### src/rtl/countdown_mm_ss.sv
// -----------------------------------------------------------------------------
// countdown_mm_ss
//   Minutes:seconds countdown timer with BCD count registers.
//   A preset is loaded (digit-clamped to legal BCD), Start begins counting down
//   one second per TICK_DIV qualified Tick pulses, and reaching 00:00 pulses
//   DONE for one cycle.
//
//   Optional feature macro: COUNTDOWN_RELOAD_EN
//     undefined : reaching 00:00 moves to EXPIRED and holds 00:00.
//     defined   : the last loaded preset is kept in a reload register; reaching
//                 00:00 pulses DONE, reloads the count and keeps running.
//
// Parameters
//   TICK_DIV  qualified Tick pulses per one-second decrement (1..255)
//
// Ports
//   Clk      in   clock, rising edge
//   Clr      in   asynchronous active-low reset
//   Enable   in   global qualifier; all other inputs ignored while low
//   LD       in   load IN_MIN/IN_SEC, enter IDLE
//   IN_MIN   in   [7:0] preset minutes, BCD
//   IN_SEC   in   [7:0] preset seconds, BCD
//   Start    in   begin/resume countdown from IDLE
//   Stop     in   return to IDLE, holding the count
//   Tick     in   one-cycle timebase pulse
//   MIN      out  [7:0] current minutes, BCD
//   SEC      out  [7:0] current seconds, BCD
//   RUNNING  out  state is RUN
//   EXPIRED  out  state is EXPIRED
//   DONE     out  one-cycle pulse after the count reaches 00:00
// -----------------------------------------------------------------------------
module countdown_mm_ss #(
    parameter int unsigned TICK_DIV = 1
) (
    input  logic       Clk,
    input  logic       Clr,
    input  logic       Enable,
    input  logic       LD,
    input  logic [7:0] IN_MIN,
    input  logic [7:0] IN_SEC,
    input  logic       Start,
    input  logic       Stop,
    input  logic       Tick,
    output logic [7:0] MIN,
    output logic [7:0] SEC,
    output logic       RUNNING,
    output logic       EXPIRED,
    output logic       DONE
);

    typedef enum logic [1:0] {
        ST_IDLE    = 2'd0,
        ST_RUN     = 2'd1,
        ST_EXPIRED = 2'd2
    } state_t;

    localparam logic [7:0] DIV_LAST = 8'(TICK_DIV - 1);

    state_t     r_state, w_state_nxt;
    logic [7:0] r_min, w_min_nxt;
    logic [7:0] r_sec, w_sec_nxt;
    logic [7:0] r_div, w_div_nxt;
    logic       r_done, w_done_nxt;

    logic [7:0] w_ld_min, w_ld_sec;
    logic [7:0] w_dec_min, w_dec_sec;
    logic       w_cnt_zero, w_dec_zero;

`ifdef COUNTDOWN_RELOAD_EN
    logic [7:0] r_rel_min, w_rel_min_nxt;
    logic [7:0] r_rel_sec, w_rel_sec_nxt;
`endif

    function automatic logic [3:0] clamp_digit(input logic [3:0] d, input logic [3:0] lim);
        return (d > lim) ? lim : d;
    endfunction

    // Two-digit BCD decrement with borrow from tens; 00 stays 00 so the
    // registers can never pick up a non-BCD digit.
    function automatic logic [7:0] bcd_dec(input logic [7:0] v);
        if (v[3:0] != 4'd0)
            return {v[7:4], v[3:0] - 4'd1};
        else if (v[7:4] != 4'd0)
            return {v[7:4] - 4'd1, 4'd9};
        else
            return 8'h00;
    endfunction

    assign w_ld_min = {clamp_digit(IN_MIN[7:4], 4'd9), clamp_digit(IN_MIN[3:0], 4'd9)};
    assign w_ld_sec = {clamp_digit(IN_SEC[7:4], 4'd5), clamp_digit(IN_SEC[3:0], 4'd9)};

    // Seconds wrap 00 -> 59 and borrow one minute.
    assign w_dec_sec  = (r_sec == 8'h00) ? 8'h59 : bcd_dec(r_sec);
    assign w_dec_min  = (r_sec == 8'h00) ? bcd_dec(r_min) : r_min;
    assign w_cnt_zero = (r_min == 8'h00) && (r_sec == 8'h00);
    assign w_dec_zero = (w_dec_min == 8'h00) && (w_dec_sec == 8'h00);

    // Next-state: the highest-priority asserted input (LD > Stop > Start > Tick)
    // alone decides the edge; lower-priority inputs on the same edge are ignored.
    always_comb begin
        w_state_nxt = r_state;
        w_min_nxt   = r_min;
        w_sec_nxt   = r_sec;
        w_div_nxt   = r_div;
        w_done_nxt  = 1'b0;
`ifdef COUNTDOWN_RELOAD_EN
        w_rel_min_nxt = r_rel_min;
        w_rel_sec_nxt = r_rel_sec;
`endif
        if (Enable) begin
            if (LD) begin
                w_min_nxt   = w_ld_min;
                w_sec_nxt   = w_ld_sec;
                w_div_nxt   = 8'd0;
                w_state_nxt = ST_IDLE;
`ifdef COUNTDOWN_RELOAD_EN
                w_rel_min_nxt = w_ld_min;
                w_rel_sec_nxt = w_ld_sec;
`endif
            end else if (Stop) begin
                w_state_nxt = ST_IDLE;
            end else if (Start) begin
                if (r_state == ST_IDLE && !w_cnt_zero) begin
                    w_state_nxt = ST_RUN;
                    w_div_nxt   = 8'd0;
                end
            end else if (Tick && r_state == ST_RUN) begin
                if (r_div >= DIV_LAST) begin
                    w_div_nxt = 8'd0;
                    w_min_nxt = w_dec_min;
                    w_sec_nxt = w_dec_sec;
                    if (w_dec_zero) begin
                        w_done_nxt = 1'b1;
`ifdef COUNTDOWN_RELOAD_EN
                        w_min_nxt = r_rel_min;
                        w_sec_nxt = r_rel_sec;
`else
                        w_state_nxt = ST_EXPIRED;
`endif
                    end
                end else begin
                    w_div_nxt = r_div + 8'd1;
                end
            end
        end
    end

    always_ff @(posedge Clk or negedge Clr) begin
        if (!Clr) begin
            r_state <= ST_IDLE;
            r_min   <= 8'h00;
            r_sec   <= 8'h00;
            r_div   <= 8'd0;
            r_done  <= 1'b0;
`ifdef COUNTDOWN_RELOAD_EN
            r_rel_min <= 8'h00;
            r_rel_sec <= 8'h00;
`endif
        end else begin
            r_state <= w_state_nxt;
            r_min   <= w_min_nxt;
            r_sec   <= w_sec_nxt;
            r_div   <= w_div_nxt;
            r_done  <= w_done_nxt;
`ifdef COUNTDOWN_RELOAD_EN
            r_rel_min <= w_rel_min_nxt;
            r_rel_sec <= w_rel_sec_nxt;
`endif
        end
    end

    assign MIN     = r_min;
    assign SEC     = r_sec;
    assign RUNNING = (r_state == ST_RUN);
    assign EXPIRED = (r_state == ST_EXPIRED);
    assign DONE    = r_done;

endmodule
### config.mk
export PLATFORM = ihp-sg13g2
export DESIGN_NAME = countdown_mm_ss
export DESIGN_NICKNAME = d
export VERILOG_FILES = /design/src/rtl/countdown_mm_ss.sv
export SDC_FILE = /design/constraint.sdc
export NUM_CORES = 1
export LEC_CHECK = 0
export BUFFER_PORTS_ARGS = -buffer_cell sg13g2_buf_4
export CAP_MARGIN = 10
export CORE_AREA = 18 18 101 104
export DETAILED_ROUTE_END_ITERATION = 6
export DIE_AREA = 0 0 119 122
export GPL_ROUTABILITY_DRIVEN = 0
export PLACE_DENSITY = 0.66
export SKIP_LAST_GASP = 1
export SYNTH_ARGS = -nofsm -noshare
export SYNTH_HDL_FRONTEND = slang
export SYNTH_SLANG_ARGS = --single-unit
### constraint.sdc
create_clock -name Clk -period 1 [get_ports Clk]
set_input_delay 0.15 -clock Clk [delete_from_list [all_inputs] [get_ports Clk]]
set_output_delay 0.15 -clock Clk [all_outputs]
set_load 0.005 [all_outputs]
==> results by group, run 1 <==
Run status
  – Status: finished with violations
  – Failing checks: negative setup slack

Timing
  – Max_slew headroom: between 80% and 90%
  – Pins over their fanout limit: 0
  – Setup_tns: -1.41 ns
  – Worst Max-Slew Pin Slew: 0.267 ns
  – Final hold vios: 0
  – Endpoints failing setup: 16
  – RSZ-0062 raised after global routing: true
  – Clock Skew: 0.00876 ns
  – Slew Viols, Final: 0
  – Final worst-path cycle share: 115%
  – Minimum clock period after layout: ~1.1 ns
  – FMAX: around 870 MHz
  – Setup WS post-layout: -0.148 ns

Route
  – Metal3 WL post-DR: between 2000 and 3000 µm
  – Initial DRC count: 111
  – Final Routed Wirelength: 6850 µm
  – Remaining DRCs: 0
  – Avg Vias per Cell: roughly 5.8
  – Vias: 1701
  – Avg WL per Cell: around 23 µm
  – Final ANT Viol Nets: 0
  – Metal4 wire length: about 340 µm
  – Wire length on Metal2: between 3000 and 4000 µm
  – TritonRoute pass-1 iters: 4

Pwr
  – Switching power: 596 µW
  – Sequential Power Share: 52.7%
  – Leakage: approximately 0.21 µW
  – Logic pwr share: approximately 31%
  – Power Total: roughly 2400 µW
  – Clock power frac: between 10% and 20%
  – P per Cell Area: approximately 630 nW/µm²
  – Internal power: between 1500 and 2000 µW
  – Maximum vdd drop: 7.01 mV
  – Switching part of the total: between 20 and 30%

Worst setup path
  – Max incr delay on CP: around 0.19 ns
  – RR Endpoint: DONE
  – Critical Path AT: between 1 and 1.5 ns
  – Critical Setup Path Class: flip-flop to flip-flop
  – Reg2Reg Setup Slack: -0.15 ns
  – Cells along the critical path: nor4_2 > buf_1 > nand3b_1 > o21ai_1 > nand4_1 > nor2_1
  – R2R cell count: 6
  – Worst-path fanout max: 3
  – Critical Path Sink Type: flip-flop
  – R2r startpoint: MIN[0]
  – Startpoint types: flip-flop
  – Worst path required time: 1.05 ns
  – Worst path top cell family by delay: simple AND/OR/NAND/NOR gates
  – Critical-path top delay cell: dfrbpq_2
  – Buffers & Inverters on Critical Path: 1

CTS
  – Worst skew pair latency: ~0.19 ns
  – CTS Sinks: 19
  – Total CTS buffers: 5
  – Root buffer cell: buf_4
  – CTS tree: done
  – CTS max path bufs: 2
  – Register clock-pin slew on the reported worst setup and hold paths: roughly 0.040 ns
  – CTS H-tree depth: 2

Global route
  – Congestion Overflow GR: 0
  – GRT Util Overall: ~6.5%
  – Global-route wire length before repair: about 10000 µm
  – Largest net degree at the start of global routing: 9
  – Initial antenna violation count: 0
  – Vias in the first global route: about 1600

Floorplanning
  – Chip width: roughly 120 µm
  – Std cell rows: 22
  – Die area: between 10000 and 15000 µm²
  – Tapcells: 0
  – Starting density of the core: 34.0%
  – Die boundary height: approximately 120 µm
  – Placeable Area: between 6000 and 7000 µm²
  – # IOs: 42

Synth
  – Mapped Area: about 2300 µm²
  – Main flop type after synthesis: dfrbpq_1
  – Sequential element share of the synthesized area: around 40%
  – Average size of a mapped cell: around 14 µm²
  – Syn nets: 188
  – Syn Inst Count: around 170
  – Top cells by area, synth: dfrbpq_1 (40%), o21ai_1 (8.9%), nand3_1 (5.0%)
  – Unique masters post-synth: 26
  – Synthesis-stage register bit count: 19
  – Post-synth top area share: between 30% and 40%
  – Post-synth top area cell: dfrbpq_1
  – Yosys warns: 1

Placed design
  – Placed Instance Area: around 3500 µm²
  – IO Port Bufs: about 40
  – Detail Placement HPWL: 5210 µm

Layout
  – Diodes inserted: 0
  – Share of post-route cells with drive strength above 1: roughly 29%
  – Area growth from synthesis to layout: 61.8%
  – Most common cell after layout, fill and taps aside: buf_1
  – Final nets: 317
  – Design area: between 3000 and 4000 µm²
  – Post-layout util: roughly 55%
  – Most frequent cells in the layout: buf_1 (75), buf_4 (50), o21ai_1 (23)

Min path
  – Hold Path Origin: IN_SEC[6]
  – Hold Crit Class: primary input to flip-flop
  – Hold Path Cell Cnt: 3
  – Min-Delay Endpoint: SEC[4]

Job
  – Max-cap violations: 0
## per-stage QoR
| step | instances | hold slack [ns] | worst slack [ns] |
|---|---|---|---|
| CTS | 292 | 0.136 | -0.0963 |
| detailed placement | 276 | 0.330 | -0.121 |
| global placement | 276 | 0.332 | -0.111 |
| global route | 295 | 0.140 | -0.218 |
| floorplan | 165 | 0.247 | -0.0586 |
| finish | 295 | 0.141 | -0.148 |
## cells by family after synthesis
family / after synthesis / share of synthesized area (%)
and+or+nand+nor: 90 / 38.1
AOI/OAI and AO/OA: 41 / 17.1
muxes: 1 / 0.777
buffers and inverters: 14 / 4.12
DFF: 19 / 39.8
## registers in the layout, summed over array words and instances, names as in the netlist
name     flops
SEC          8
r_state      2
MIN          8
DONE         1
## per-layer routing
layer / vias to the layer above / track usage (%) / part of all wire, %
Metal1: 883 / - / -
Metal2: 754 / 16.6 / 52
Metal3: 64 / 10.1 / 43
Metal4: 0 / 0.340 / 5.0
Metal5: - / 0 / 0
## power groups by stage
stage	Sequential, µW	Clock (µW)	Combinational (µW)
after floorplan	1270	0	228
after global placement	1240	0	688
after detailed placement	1250	0	686
after CTS	1240	391	721
after global routing	1260	431	814
final	1250	379	741
## area by class of cell
| class | instances | area [µm²] |
|---|---|---|
| timing repair buffer | 127 | 1280 |
| clock inverter | 1 | 5.44 |
| multi-input combinational | 132 | 1420 |
| clock buffer | 7 | 87.1 |
| sequential | 19 | 940 |
| inverter | 9 | 49.0 |
| fill | 416 | 3080 |
## worst reg2reg max path, stage delays in order (launching register included)
cell	delay [ns]
dfrbpq_2	0.19
nor4_2	0.16
buf_1	0.11
nand3b_1	0.12
o21ai_1	0.17
nand4_1	0.17
nor2_1	0.10
## cell usage after synthesis (3+ instances only)
master / n
inv_1: 9
nor3_1: 9
or3_1: 3
nor2b_1: 9
o21ai_1: 23
dfrbpq_1: 19
nor4_1: 7
nand4_1: 9
a22oi_1: 9
nand2_1: 8
nor4_2: 3
nor2_1: 15
a21oi_1: 6
nand3_1: 13
nand3b_1: 6
## repair_timing
action / in CTS / in global routing
resized for setup: 12 / 9
hold buffers: 0 / 0
setup buffers: 9 / 4
setup endpoints to repair: 18 / 19
pin swaps: 20 / 15
## how the worst max path moves through the flow
stage / startpoint / endpoint / cells after the start
detailed placement: Tick / SEC[4] / 8
floorplan: SEC[6] / MIN[3] / 5
CTS: MIN[1] / DONE / 5
global route: MIN[0] / DONE / 7
finish: MIN[0] / DONE / 6
global placement: Tick / SEC[4] / 8
Power figures use the tool's default switching activity.
==> run 2: changes to the inputs <==
Settings changed: CORE_AREA 18 18 101 104 to 18 18 89 92, DIE_AREA 0 0 119 122 to 0 0 107 110, PLACE_DENSITY 0.66 to 0.81.
Clock period 1 ns to 1.5 ns, I/O delays scaled along.
==> results by group, run 2 (synthesized netlist as in run 1, its figures left out) <==
Run status
  – Status: finished clean (was finished with violations)

Floorplanning
  – Chip width: 107 µm (was 119 µm)
  – Die area: 11800 µm² (was 14500 µm²)
  – Std cell rows: 19 (was 22)
  – Placeable Area: 5070 µm² (was 6870 µm²)
  – Starting density of the core: 46.1% (was 34.0%)
  – # IOs: 42 (unchanged)
  – Die boundary height: 110 µm (was 122 µm)
  – Tapcells: 0 (unchanged)

Route
  – Vias: 1490 (was 1701)
  – Final Routed Wirelength: 5830 µm (was 6850 µm)
  – Avg WL per Cell: 26.5 µm (was 23.2 µm)
  – Wire length on Metal2: 2940 µm (was 3590 µm)
  – Avg Vias per Cell: 6.77 (was 5.77)
  – Final ANT Viol Nets: 0 (unchanged)
  – Remaining DRCs: 0 (unchanged)
  – Initial DRC count: 132 (was 111)
  – Metal3 WL post-DR: 2580 µm (was 2930 µm)
  – TritonRoute pass-1 iters: 4 (unchanged)
  – Metal4 wire length: 317 µm (was 341 µm)

Global route
  – Initial antenna violation count: 0 (unchanged)
  – Global-route wire length before repair: 9290 µm (was 10300 µm)
  – Congestion Overflow GR: 0 (unchanged)
  – GRT Util Overall: 7.18% (was 6.53%)
  – Largest net degree at the start of global routing: 9 (unchanged)
  – Vias in the first global route: 1450 (was 1639)

Worst setup path
  – Worst path required time: 1.57 ns (was 1.05 ns)
  – Critical Setup Path Class: flip-flop to flip-flop (unchanged)
  – Startpoint types: flip-flop (unchanged)
  – Critical Path AT: 1.37 ns (was 1.20 ns)
  – Worst-path fanout max: 6 (was 3)
  – Setup crit start: SEC[5] (was MIN[0])
  – Critical Path Sink Type: flip-flop (unchanged)
  – R2r startpoint: SEC[5] (was MIN[0])

Layout
  – Share of post-route cells with drive strength above 1: 23.6% (was 28.8%)
  – Final nets: 244 (was 317)
  – Diodes inserted: 0 (unchanged)
  – Area growth from synthesis to layout: 30.8% (was 61.8%)
  – Most frequent cells in the layout: buf_4 (46), o21ai_1 (23), dfrbpq_1 (19) (was buf_1 (75), buf_4 (50), o21ai_1 (23))
  – Cell Count, Final, Fillers Out: 220 (was 295)
  – Post-layout util: 60.3% (was 55.1%)
  – Most common cell after layout, fill and taps aside: buf_4 (was buf_1)

Timing
  – Clock Skew: 0.00398 ns (was 0.00876 ns)
  – Setup_tns: 0 ns (was -1.41 ns)
  – FMAX: 767 MHz (was 871 MHz)
  – Endpoints failing setup: 0 (was 16)
  – Worst Max-Slew Pin Slew: 0.287 ns (was 0.267 ns)
  – Final worst-path cycle share: 87.0% (was 115%)
  – Minimum clock period after layout: 1.30 ns (was 1.15 ns)
  – Max_slew headroom: 88.6% (was 89.4%)
  – RSZ-0062 raised after global routing: false (was true)
  – Final hold vios: 0 (unchanged)
  – Slew Viols, Final: 0 (unchanged)
  – Pins over their fanout limit: 0 (unchanged)

CTS
  – Hold Buf Count CTS: 0 (unchanged)
  – Total CTS buffers: 5 (unchanged)
  – Root buffer cell: buf_4 (unchanged)
  – Cts repair resizes: 0 (was 12)
  – CTS tree: done (unchanged)
  – CTS max path bufs: 2 (unchanged)
  – CTS H-tree depth: 2 (unchanged)
  – CTS Sinks: 19 (unchanged)
  – Register clock-pin slew on the reported worst setup and hold paths: 0.04 ns (about the same)
  – Post CTS Setup Buffer Count: 0 (was 9)
  – Worst skew pair latency: 0.19 ns (about the same)

Pwr
  – Leakage: 0.143 µW (was 0.212 µW)
  – Maximum vdd drop: 3.12 mV (was 7.01 mV)
  – Sequential Power Share: 59.8% (was 52.7%)
  – P per Cell Area: 468 nW/µm² (was 626 nW/µm²)
  – Switching part of the total: 24.2% (was 25.1%)
  – Power Total: 1430 µW (was 2370 µW)
  – Switching power: 347 µW (was 596 µW)
  – Logic pwr share: 23.8% (was 31.3%)
  – Internal power: 1090 µW (was 1770 µW)
  – Clock power frac: 16.5% (was 16.0%)

Min path
  – Hold Path Origin: Enable (was IN_SEC[6])
  – Hold Crit Class: primary input to flip-flop (unchanged)

Placed design
  – Detail Placement HPWL: 4670 µm (was 5210 µm)
  – IO Port Bufs: 41 (unchanged)
  – Post-Place Cells: 214 (was 276)

Job
  – Max-cap violations: 0 (unchanged)
run 2: changes by cell type in the layout (fill, tap and decap cells not counted), moves of 2 or more:
cell      change
buf_1        -62
buf_2         -8
nor4_1        +6
nor4_2        -6
dfrbpq_1      +5
dfrbpq_2      -5
buf_4         -4
nor3_1        +3
nor3_2        -3
nand2_1       +2
nand2_2       -2
nor2b_1       +2
nor2b_2       -2
run 2: path summary, 6_finish.rpt:
path,end,slack (ns),depth (start not counted)
min in group asynchronous,SEC[0],0.23,1
min,r_state[1],0.21,2
min reg2reg,SEC[7],0.32,2
max reg2reg,MIN[2],0.20,5
max in group asynchronous,MIN[7],0.98,2
max,MIN[2],0.20,5
run 2: worst max-delay path, stage by stage (launching register included):
cell      delay (ns)
dfrbpq_1        0.23
nor4_2          0.24
nand3_1         0.25
nor3_1          0.25
nand3_1         0.15
nand3_1         0.06
run 2: power by group through the flow:
stage	logic (µW)	registers [µW]	clock network, µW
after floorplan	152	847	0
after global placement	331	856	0
after detailed placement	339	861	0
after CTS	341	855	243
after global routing	375	866	267
final	340	856	236
run 2: layer usage:
layer / share of wire, % / global-route usage [%] / vias up
Metal5: 0 / 0 / -
Metal4: 5.4 / 0.0797 / 0
Metal3: 44 / 11.4 / 67
Metal2: 50 / 17.8 / 685
Metal1: - / - / 738
run 2: layout make-up:
type | instances | area, µm²
multi-input combinational | 132 | 1310
fill | 281 | 2010
sequential | 19 | 931
inverter | 9 | 49.0
clock inverter | 1 | 5.44
timing repair buffer | 54 | 689
clock buffer | 5 | 72.6
run 2: metrics by stage:
step	cell area, µm²	setup WS (ns)	hold WS (ns)
after floorplan	2340	0.390	0.291
after global placement	2980	0.268	0.316
after detailed placement	2980	0.228	0.316
after CTS	3060	0.220	0.202
after global routing	3060	0.0498	0.206
final	3060	0.196	0.211
==> run 3: changes to the inputs <==
Settings changed: CTS_CLUSTER_DIAMETER set to 200, PLACE_DENSITY 0.81 to 0.79.
==> results by group, run 3 (synthesized netlist as in run 1, its figures left out) <==
Run status
  – Status: finished clean (unchanged)

Worst setup path
  – Max incr delay on CP: 0.32 ns (was 0.25 ns)
  – Critical-path top delay cell: nand4_1 (was nand3_1)
  – Critical Setup Path Class: flip-flop to flip-flop (unchanged)
  – Worst path required time: 1.55 ns (was 1.57 ns)
  – Critical Path AT: 1.40 ns (was 1.37 ns)
  – Critical path's most frequent cell: nand4_1 (was nand3_1)
  – Worst-path fanout max: 6 (unchanged)
  – Cells along the critical path: nor4_2 > nand4_1 > nand2_1 > nand4_1 > a22oi_1 (was nor4_2 > nand3_1 > nor3_1 > nand3_1 > nand3_1)
  – Startpoint types: flip-flop (unchanged)
  – Critical Path Sink Type: flip-flop (unchanged)
  – Setup crit start: SEC[5] (unchanged)
  – R2r startpoint: SEC[5] (unchanged)

Route
  – Top routing layer in use: Metal4 (unchanged)
  – Metal4 wire length: 179 µm (was 317 µm)
  – Vias: 1483 (was 1490)
  – Remaining DRCs: 0 (unchanged)
  – Metal3 WL post-DR: 2580 µm (about the same)
  – Final Routed Wirelength: 5900 µm (was 5830 µm)
  – Avg WL per Cell: 26.8 µm (was 26.5 µm)
  – Final ANT Viol Nets: 0 (unchanged)
  – Avg Vias per Cell: 6.74 (was 6.77)
  – Wire length on Metal2: 3140 µm (was 2940 µm)
  – Initial DRC count: 102 (was 132)
  – TritonRoute pass-1 iters: 4 (unchanged)

Timing
  – RSZ-0062 raised after global routing: false (unchanged)
  – Pins over their fanout limit: 0 (unchanged)
  – Final hold vios: 0 (unchanged)
  – Minimum clock period after layout: 1.34 ns (was 1.30 ns)
  – Setup_tns: 0 ns (unchanged)
  – Worst Max-Slew Pin Slew: 0.296 ns (was 0.287 ns)
  – Final worst-path cycle share: 89.4% (was 87.0%)
  – Clock Skew: 0.00518 ns (was 0.00398 ns)
  – FMAX: 745 MHz (was 767 MHz)
  – Max_slew headroom: 88.2% (was 88.6%)
  – Slew Viols, Final: 0 (unchanged)
  – Endpoints failing setup: 0 (unchanged)

Global route
  – Largest net degree at the start of global routing: 9 (unchanged)
  – Initial antenna violation count: 0 (unchanged)
  – GRT Util Overall: 7.40% (was 7.18%)
  – Global-route wire length before repair: 9600 µm (was 9290 µm)
  – Vias in the first global route: 1500 (was 1450)
  – Congestion Overflow GR: 0 (unchanged)

Floorplanning
  – Die boundary height: 110 µm (unchanged)
  – Std cell rows: 19 (unchanged)
  – Die area: 11800 µm² (unchanged)
  – # IOs: 42 (unchanged)
  – Chip width: 107 µm (unchanged)
  – Placeable Area: 5070 µm² (unchanged)
  – Starting density of the core: 46.1% (unchanged)
  – Tapcells: 0 (unchanged)

Placed design
  – Post-Place Cells: 214 (unchanged)
  – Detail Placement HPWL: 4700 µm (was 4670 µm)
  – IO Port Bufs: 41 (unchanged)

Layout
  – Cell Count, Final, Fillers Out: 220 (unchanged)
  – Most frequent cells in the layout: buf_4 (46), o21ai_1 (23), dfrbpq_1 (19) (unchanged)
  – Share of post-route cells with drive strength above 1: 23.6% (unchanged)
  – Post-layout util: 60.3% (unchanged)
  – Area growth from synthesis to layout: 30.8% (unchanged)
  – Diodes inserted: 0 (unchanged)
  – Most common cell after layout, fill and taps aside: buf_4 (unchanged)
  – Final nets: 244 (unchanged)

Min path
  – Hold Path Origin: Enable (unchanged)
  – Hold Crit Class: primary input to flip-flop (unchanged)

CTS
  – Worst skew pair latency: 0.19 ns (about the same)
  – Register clock-pin slew on the reported worst setup and hold paths: 0.04 ns (about the same)
  – CTS Sinks: 19 (unchanged)
  – Hold Buf Count CTS: 0 (unchanged)
  – Post CTS Setup Buffer Count: 0 (unchanged)
  – Root buffer cell: buf_4 (unchanged)
  – Cts repair resizes: 0 (unchanged)
  – Total CTS buffers: 5 (unchanged)
  – CTS H-tree depth: 2 (unchanged)
  – CTS max path bufs: 2 (unchanged)
  – CTS tree: done (unchanged)

Pwr
  – Leakage: 0.140 µW (was 0.143 µW)
  – Maximum vdd drop: 3.73 mV (was 3.12 mV)
  – P per Cell Area: 470 nW/µm² (was 468 nW/µm²)

Job
  – Max-cap violations: 0 (unchanged)
-- run 3: cell type report --
type | count | area, µm²
multi-input combinational | 132 | 1310
sequential | 19 | 931
timing repair buffer | 54 | 689
clock inverter | 1 | 5.44
clock buffer | 5 | 72.6
fill | 295 | 2010
inverter | 9 | 49.0
-- run 3: stage by stage --
stage,power [µW],setup slack [ns],hold slack (ns),area [µm²]
after floorplan,999,0.390,0.291,2340
after global placement,1190,0.225,0.315,2980
after detailed placement,1200,0.186,0.317,2980
after CTS,1440,0.200,0.203,3060
after global routing,1520,0.0814,0.204,3060
final,1440,0.158,0.215,3060
-- run 3: path summary, 6_finish.rpt --
| path | cells after the start | slack, ns | end |
|---|---|---|---|
| max in group asynchronous | 2 | 0.98 | MIN[0] |
| min | 2 | 0.22 | r_state[1] |
| min in group asynchronous | 1 | 0.23 | SEC[1] |
| min reg2reg | 2 | 0.32 | SEC[7] |
| max reg2reg | 5 | 0.16 | r_state[1] |
| max | 5 | 0.16 | r_state[1] |
-- run 3: worst max-delay path, delay by kind of cell, from the launching register on --
kind / cells / cell delay (ns)
AOI/OAI and AO/OA: 1 / 0.11
DFF: 1 / 0.23
and+or+nand+nor: 4 / 0.86
-- run 3: report_power, final --
group	internal, µW	total (µW)	switching (µW)
logic	187	337	150
clock network	124	241	117
registers	774	860	86.2
total	1090	1440	353
-- run 3: routing by layer --
metal / vias up / GRT usage (%)
Metal1: 741 / -
Metal2: 700 / 18.4
Metal3: 42 / 11.8
Metal4: 0 / 0
Metal5: - / 0
